$ cat config.mk
export PLATFORM = ihp-sg13g2
export DESIGN_NAME = ahfp_mult_seq
export DESIGN_NICKNAME = d
export VERILOG_FILES = /design/src/rtl/ahfp_mult_seq.sv
export SDC_FILE = /design/constraint.sdc
export NUM_CORES = 2
export LEC_CHECK = 0
export BUFFER_PORTS_ARGS = -buffer_cell sg13g2_buf_2
export CORE_ASPECT_RATIO = 0.75
export CORE_UTILIZATION = 62
export CTS_CLUSTER_SIZE = 7
export DETAILED_ROUTE_END_ITERATION = 8
export PLACE_DENSITY = 0.82
export SLEW_MARGIN = 10
export SYNTH_ARGS = -nofsm -noshare
export SYNTH_HDL_FRONTEND = slang
export SYNTH_SLANG_ARGS = --single-unit
$ cat constraint.sdc
create_clock -name clk -period 10.3 [get_ports clk]
set_input_delay 1.545 -clock clk [delete_from_list [all_inputs] [get_ports clk]]
set_output_delay 1.545 -clock clk [all_outputs]
set_load 0.02 [all_outputs]
$ cat src/rtl/ahfp_mult_seq.sv
// Multi-cycle floating-point multiplier (round-to-nearest-even, flush-to-zero)
// for a clk_en/start/done custom-instruction port.
module ahfp_mult_seq #(
   parameter int EXP_W = 8,
   parameter int MAN_W = 23,
   parameter int BIAS  = (1 << (EXP_W - 1)) - 1,
   localparam int W    = 1 + EXP_W + MAN_W
) (
   input  logic         clk,
   input  logic         reset,
   input  logic         clk_en,
   input  logic         start,
   input  logic [W-1:0] dataa,
   input  logic [W-1:0] datab,
   output logic [W-1:0] result,
   output logic         done
);

   localparam int PW = 2 * (MAN_W + 1);
   localparam int EW = EXP_W + 2;
   localparam logic signed [EW-1:0] EXP_MAX  = EW'((1 << EXP_W) - 1);
   localparam logic signed [EW-1:0] EXP_ZERO = '0;

   typedef enum logic [1:0] {S_IDLE, S_MULT, S_NORM, S_ROUND} state_t;
   typedef enum logic [1:0] {C_NUM, C_NAN, C_INF, C_ZERO} cls_t;

   state_t                r_state;
   cls_t                  r_cls;
   logic [W-1:0]          r_a, r_b, r_result;
   logic                  r_sign, r_done, r_g, r_s;
   logic [PW-1:0]         r_prod;
   logic signed [EW-1:0]  r_exp;
   logic [MAN_W-1:0]      r_frac;

   logic [EXP_W-1:0]      w_ea, w_eb;
   logic [MAN_W-1:0]      w_fa, w_fb;
   logic                  w_a_max, w_b_max, w_a_zero, w_b_zero;
   cls_t                  w_cls;
   logic [PW-1:0]         w_prod;
   logic signed [EW-1:0]  w_esum;
   logic [PW-2:0]         w_norm;
   logic                  w_inc, w_carry;
   logic [MAN_W-1:0]      w_rfrac;
   logic signed [EW-1:0]  w_fexp;
   logic [W-1:0]          w_res;

   assign w_ea     = r_a[W-2 -: EXP_W];
   assign w_eb     = r_b[W-2 -: EXP_W];
   assign w_fa     = r_a[MAN_W-1:0];
   assign w_fb     = r_b[MAN_W-1:0];
   assign w_a_max  = &w_ea;
   assign w_b_max  = &w_eb;
   assign w_a_zero = (w_ea == '0);
   assign w_b_zero = (w_eb == '0);

   always_comb begin
      w_cls = C_NUM;
      if ((w_a_max && |w_fa) || (w_b_max && |w_fb) ||
          (w_a_max && w_b_zero) || (w_b_max && w_a_zero))
         w_cls = C_NAN;
      else if (w_a_max || w_b_max)
         w_cls = C_INF;
      else if (w_a_zero || w_b_zero)
         w_cls = C_ZERO;
   end

   assign w_prod = PW'({1'b1, w_fa}) * PW'({1'b1, w_fb});
   assign w_esum = EW'(w_ea) + EW'(w_eb) - EW'(BIAS);

   // Leading one is dropped: after this select it always sits just above w_norm.
   assign w_norm = r_prod[PW-1] ? r_prod[PW-2:0] : {r_prod[PW-3:0], 1'b0};

   assign w_inc              = r_g & (r_s | r_frac[0]);
   assign {w_carry, w_rfrac} = {1'b0, r_frac} + (MAN_W + 1)'(w_inc);
   assign w_fexp             = r_exp + EW'(w_carry);

   always_comb begin
      w_res = {r_sign, w_fexp[EXP_W-1:0], w_rfrac};
      case (r_cls)
         C_NAN:   w_res = {1'b0, {EXP_W{1'b1}}, 1'b1, {(MAN_W-1){1'b0}}};
         C_INF:   w_res = {r_sign, {EXP_W{1'b1}}, {MAN_W{1'b0}}};
         C_ZERO:  w_res = {r_sign, {(W-1){1'b0}}};
         default: begin
            if (w_fexp >= EXP_MAX)
               w_res = {r_sign, {EXP_W{1'b1}}, {MAN_W{1'b0}}};
            else if (w_fexp <= EXP_ZERO)
               w_res = {r_sign, {(W-1){1'b0}}};
         end
      endcase
   end

   always_ff @(posedge clk or posedge reset) begin
      if (reset) begin
         r_state  <= S_IDLE;
         r_cls    <= C_NUM;
         r_a      <= '0;
         r_b      <= '0;
         r_result <= '0;
         r_sign   <= 1'b0;
         r_done   <= 1'b0;
         r_g      <= 1'b0;
         r_s      <= 1'b0;
         r_prod   <= '0;
         r_exp    <= '0;
         r_frac   <= '0;
      end else if (clk_en) begin
         case (r_state)
            S_IDLE: begin
               r_done <= 1'b0;
               if (start) begin
                  r_a     <= dataa;
                  r_b     <= datab;
                  r_state <= S_MULT;
               end
            end
            S_MULT: begin
               r_sign  <= r_a[W-1] ^ r_b[W-1];
               r_cls   <= w_cls;
               r_prod  <= w_prod;
               r_exp   <= w_esum;
               r_state <= S_NORM;
            end
            S_NORM: begin
               r_frac  <= w_norm[PW-2 -: MAN_W];
               r_g     <= w_norm[PW-2-MAN_W];
               r_s     <= |w_norm[PW-3-MAN_W:0];
               r_exp   <= r_exp + EW'(r_prod[PW-1]);
               r_state <= S_ROUND;
            end
            default: begin
               r_result <= w_res;
               r_done   <= 1'b1;
               r_state  <= S_IDLE;
            end
         endcase
      end
   end

   assign result = r_result;
   assign done   = r_done;

endmodule
==> flow_summary.rst <==
.. list-table::
   :header-rows: 1

   * - Metric
     - Value
   * - Max-fanout violation count
     - 1
   * - Die Ht
     - between 300 and 400 µm
   * - Setup TNS
     - 0 ns
   * - Via count of the first global-routing pass
     - around 39000
   * - Cell variety after synth
     - 37
   * - Routing usage on Metal2
     - roughly 33%
   * - Clk sinks
     - 185
   * - Setup-failing EPs final
     - 0
   * - Fraction of final layout cells sized beyond drive strength 1
     - under 10%
   * - Min-Delay Path Class
     - reg2reg
   * - Maximum number of pins on one net before global-route repair
     - 17
   * - Final antenna-violating net count
     - 0
   * - Fraction of the yosys area taken by sequential cells
     - 13.1%
   * - I/O pins
     - a little over 100
   * - Remaining Overflow, GRT
     - 0
   * - Post-synthesis instance area
     - approximately 0.07 mm²
   * - Post-Syn Instances
     - 6115
   * - DIE AREA
     - 0.136 mm²
   * - Delay of the slowest cell on the worst path
     - 0.30 ns
   * - Post-synthesis average cell area
     - approximately 11 µm²
   * - Number of buffers added by the clock tree synthesis step
     - 49
   * - Main synth FF type
     - sg13g2_dfrbpq_1
   * - Iteration count of the initial detailed-routing pass
     - 5
   * - Placement row count
     - 76
   * - Largest clock skew in the final design
     - roughly 0.035 ns
   * - Hold path startpoint
     - r_prod[13]
   * - Clock Tree Buf Depth
     - 3
   * - Final net count
     - ~6000
   * - Hold bufs inserted after CTS
     - 0
   * - Most congested layer reported by global routing
     - Metal2
   * - Clock latency reported for the late side of the worst-skew pair
     - roughly 0.33 ns
   * - Via-per-instance ratio
     - approximately 6.8
   * - Number of vias in the routed layout
     - 41295
   * - Outcome
     - finished with violations
   * - Cell type with the highest occurrence count on the critical path
     - sg13g2_xnor2_1
   * - Global-route usage over all layers
     - between 10% and 20%
   * - Maximum capacitance violations
     - 0
   * - Area of the placeable core
     - 0.110 mm²
   * - Critical Setup Path Class
     - reg2reg
   * - Filler cell count in the final layout
     - approximately 6100
   * - Count of input and output buffers
     - 100
   * - Syn nets
     - 6183
   * - Slowest-stage cell, CP
     - sg13g2_xnor2_1
   * - Minimum setup slack in the final design
     - roughly 4.3 ns
   * - Sort of element at the end of the critical path
     - flip-flop
   * - Post-route cell area
     - just under 0.07 mm²
   * - H-tree lvl count
     - 5
   * - Synth top cells by count
     - 987 x sg13g2_nand2_1, 739 x sg13g2_xnor2_1, 684 x sg13g2_o21ai_1, 430 x sg13g2_nor2_1, 377 x sg13g2_buf_1
   * - Worst-case setup slack after placement
     - 4.48 ns
   * - Number of gates resized after cts
     - 0
   * - Fraction of post-synthesis cell area in the top cell type by area
     - around 16%
   * - Max-slew violation count
     - 0
   * - DR DRC count
     - 0
   * - Launch point of the worst path
     - r_b[10]
   * - Clock transition at the register clock pins on the worst setup and hold paths after CTS
     - approximately 0.020 ns
   * - Post-CTS repair timing setup buffer count
     - 0
   * - Cell area after placement
     - around 0.067 mm²
   * - Rel. slew slack
     - between 70 and 80%
   * - CP arrival
     - 6.21 ns
   * - Total wire length after detailed routing
     - between 150000 and 200000 µm
   * - Post-synthesis sequential element count
     - ~190
   * - Metal4 usage in global routing
     - less than 1%
   * - Final Critical Period
     - roughly 6 ns
   * - Metal3 track utilization from global routing
     - 27.1%
   * - CTS Root Buffer Type
     - sg13g2_buf_16
   * - Post-DP HPWL
     - 134000 µm
   * - Tap Count
     - 0
   * - Cell type contributing the most total cell area after synthesis
     - sg13g2_xnor2_1
   * - Number of DRC violations after detailed-routing iteration 0
     - about 3000
   * - Startpoint kind of the worst setup timing path
     - flip-flop
   * - Antenna diode count
     - 0
   * - Width of the chip
     - 420 µm
   * - Synth top area cells
     - sg13g2_xnor2_1 16%, sg13g2_dfrbpq_1 13%, sg13g2_nand2_1 10%
   * - Maximum frequency from static timing analysis
     - about 170 MHz
   * - Startpoint of the lowest-slack register-to-register path
     - r_b[10]
   * - Initial core utilization
     - a little over three fifths
   * - Endpoints failing hold
     - 0
   * - Routability congestion estimate
     - about 0.54
   * - First-pass GRT wire length
     - roughly 250000 µm
   * - Number of warnings reported in the yosys synthesis log
     - 1
   * - Clock tree from TritonCTS
     - done
   * - Antenna violations before repair
     - 0
   * - Violated checks
     - max-fanout violations
   * - RSZ-0062 raised after global routing
     - no
   * - Worst slew pin tran
     - a little under 0.6 ns
   * - Peak fanout along the critical path
     - 8
   * - DR WL/cell
     - between 20 and 30 µm
   * - Final Cycle Share
     - 58.5%
   * - Relative area change from synthesis to final layout
     - 0.176%
   * - Required time at the endpoint of the critical path
     - 10.49 ns
   * - Dominant cell by count in the synthesized netlist
     - sg13g2_nand2_1
## cell families after synthesis
family	Yosys count	share of synthesized area, %
xor+xnor	1013	21.3
compound gates	1476	21.4
mux	84	2.21
simple gates	2547	31.0
flops	185	13.1
buf+inv	810	10.9
## per-layer routing
layer	share of wire (%)	wire, µm
Metal5	0.69	1120
Metal3	49	79900
Metal4	6.8	11100
Metal2	43	69600
## state kept, by name (all words and copies together) (netlist names)
register and flops:
r_a 32, r_b 32, r_s 1, r_g 1, r_cls 2, r_exp 10, r_sign 1, r_frac 23
result 32, r_prod 48, done 1, r_state 2
## layout by cell type (no fill, tap or decap), drive strengths merged
master / count
or4: 7
nor3: 116
nor2b: 99
nand4: 120
and3: 47
dfrbpq: 185
xnor2: 739
a21oi: 376
a21o: 165
a221oi: 77
buf: 637
nand2: 990
mux2: 84
or3: 29
nand2b: 150
nand3: 150
and4: 15
a22oi: 174
o21ai: 684
inv: 171
nand3b: 40
nor4: 49
nor2: 431
or2: 140
and2: 164
xor2: 274
## critical path, delay by kind of cell (launching register included)
family	cells	cell delay (ns)
compound gates	8	1.32
simple gates	5	0.59
xor+xnor	12	2.31
flops	1	0.22
mux	1	0.11
buf+inv	7	1.34
## layout make-up
class,count,area [µm²],share of cell area [%]
Timing Repair Buffer,588,4450,6.44
Inverter,164,900,1.30
Multi-Input combinational cell,5120,52400,75.9
Clock inverter,7,38.1,0.0552
Clock buffer,49,2220,3.22
Sequential cell,185,9060,13.1
## per-stage QoR
stage / instances / hold slack [ns] / utilization [%]
final: 6113 / 0.282 / 62.5
after global routing: 6113 / 0.295 / 62.5
after CTS: 6113 / 0.266 / 62.5
after detailed placement: 6057 / 0.277 / 60.5
after global placement: 6057 / 0.271 / 60.5
after floorplan: 6115 / 0.261 / -
## final timing paths
check	slack [ns]	end	depth (start not counted)
worst max-delay path	4.28	r_prod[45]	33
worst min-delay path	0.28	r_prod[13]	2
worst max register to register	4.28	r_prod[45]	33
worst min register to register	0.28	r_prod[13]	2
max in group asynchronous	6.93	r_a[1]	8
min in group asynchronous	1.57	result[0]	2
Power is not shown: default switching activity piles up to over one toggle a cycle in this logic, so the estimate is an artifact.
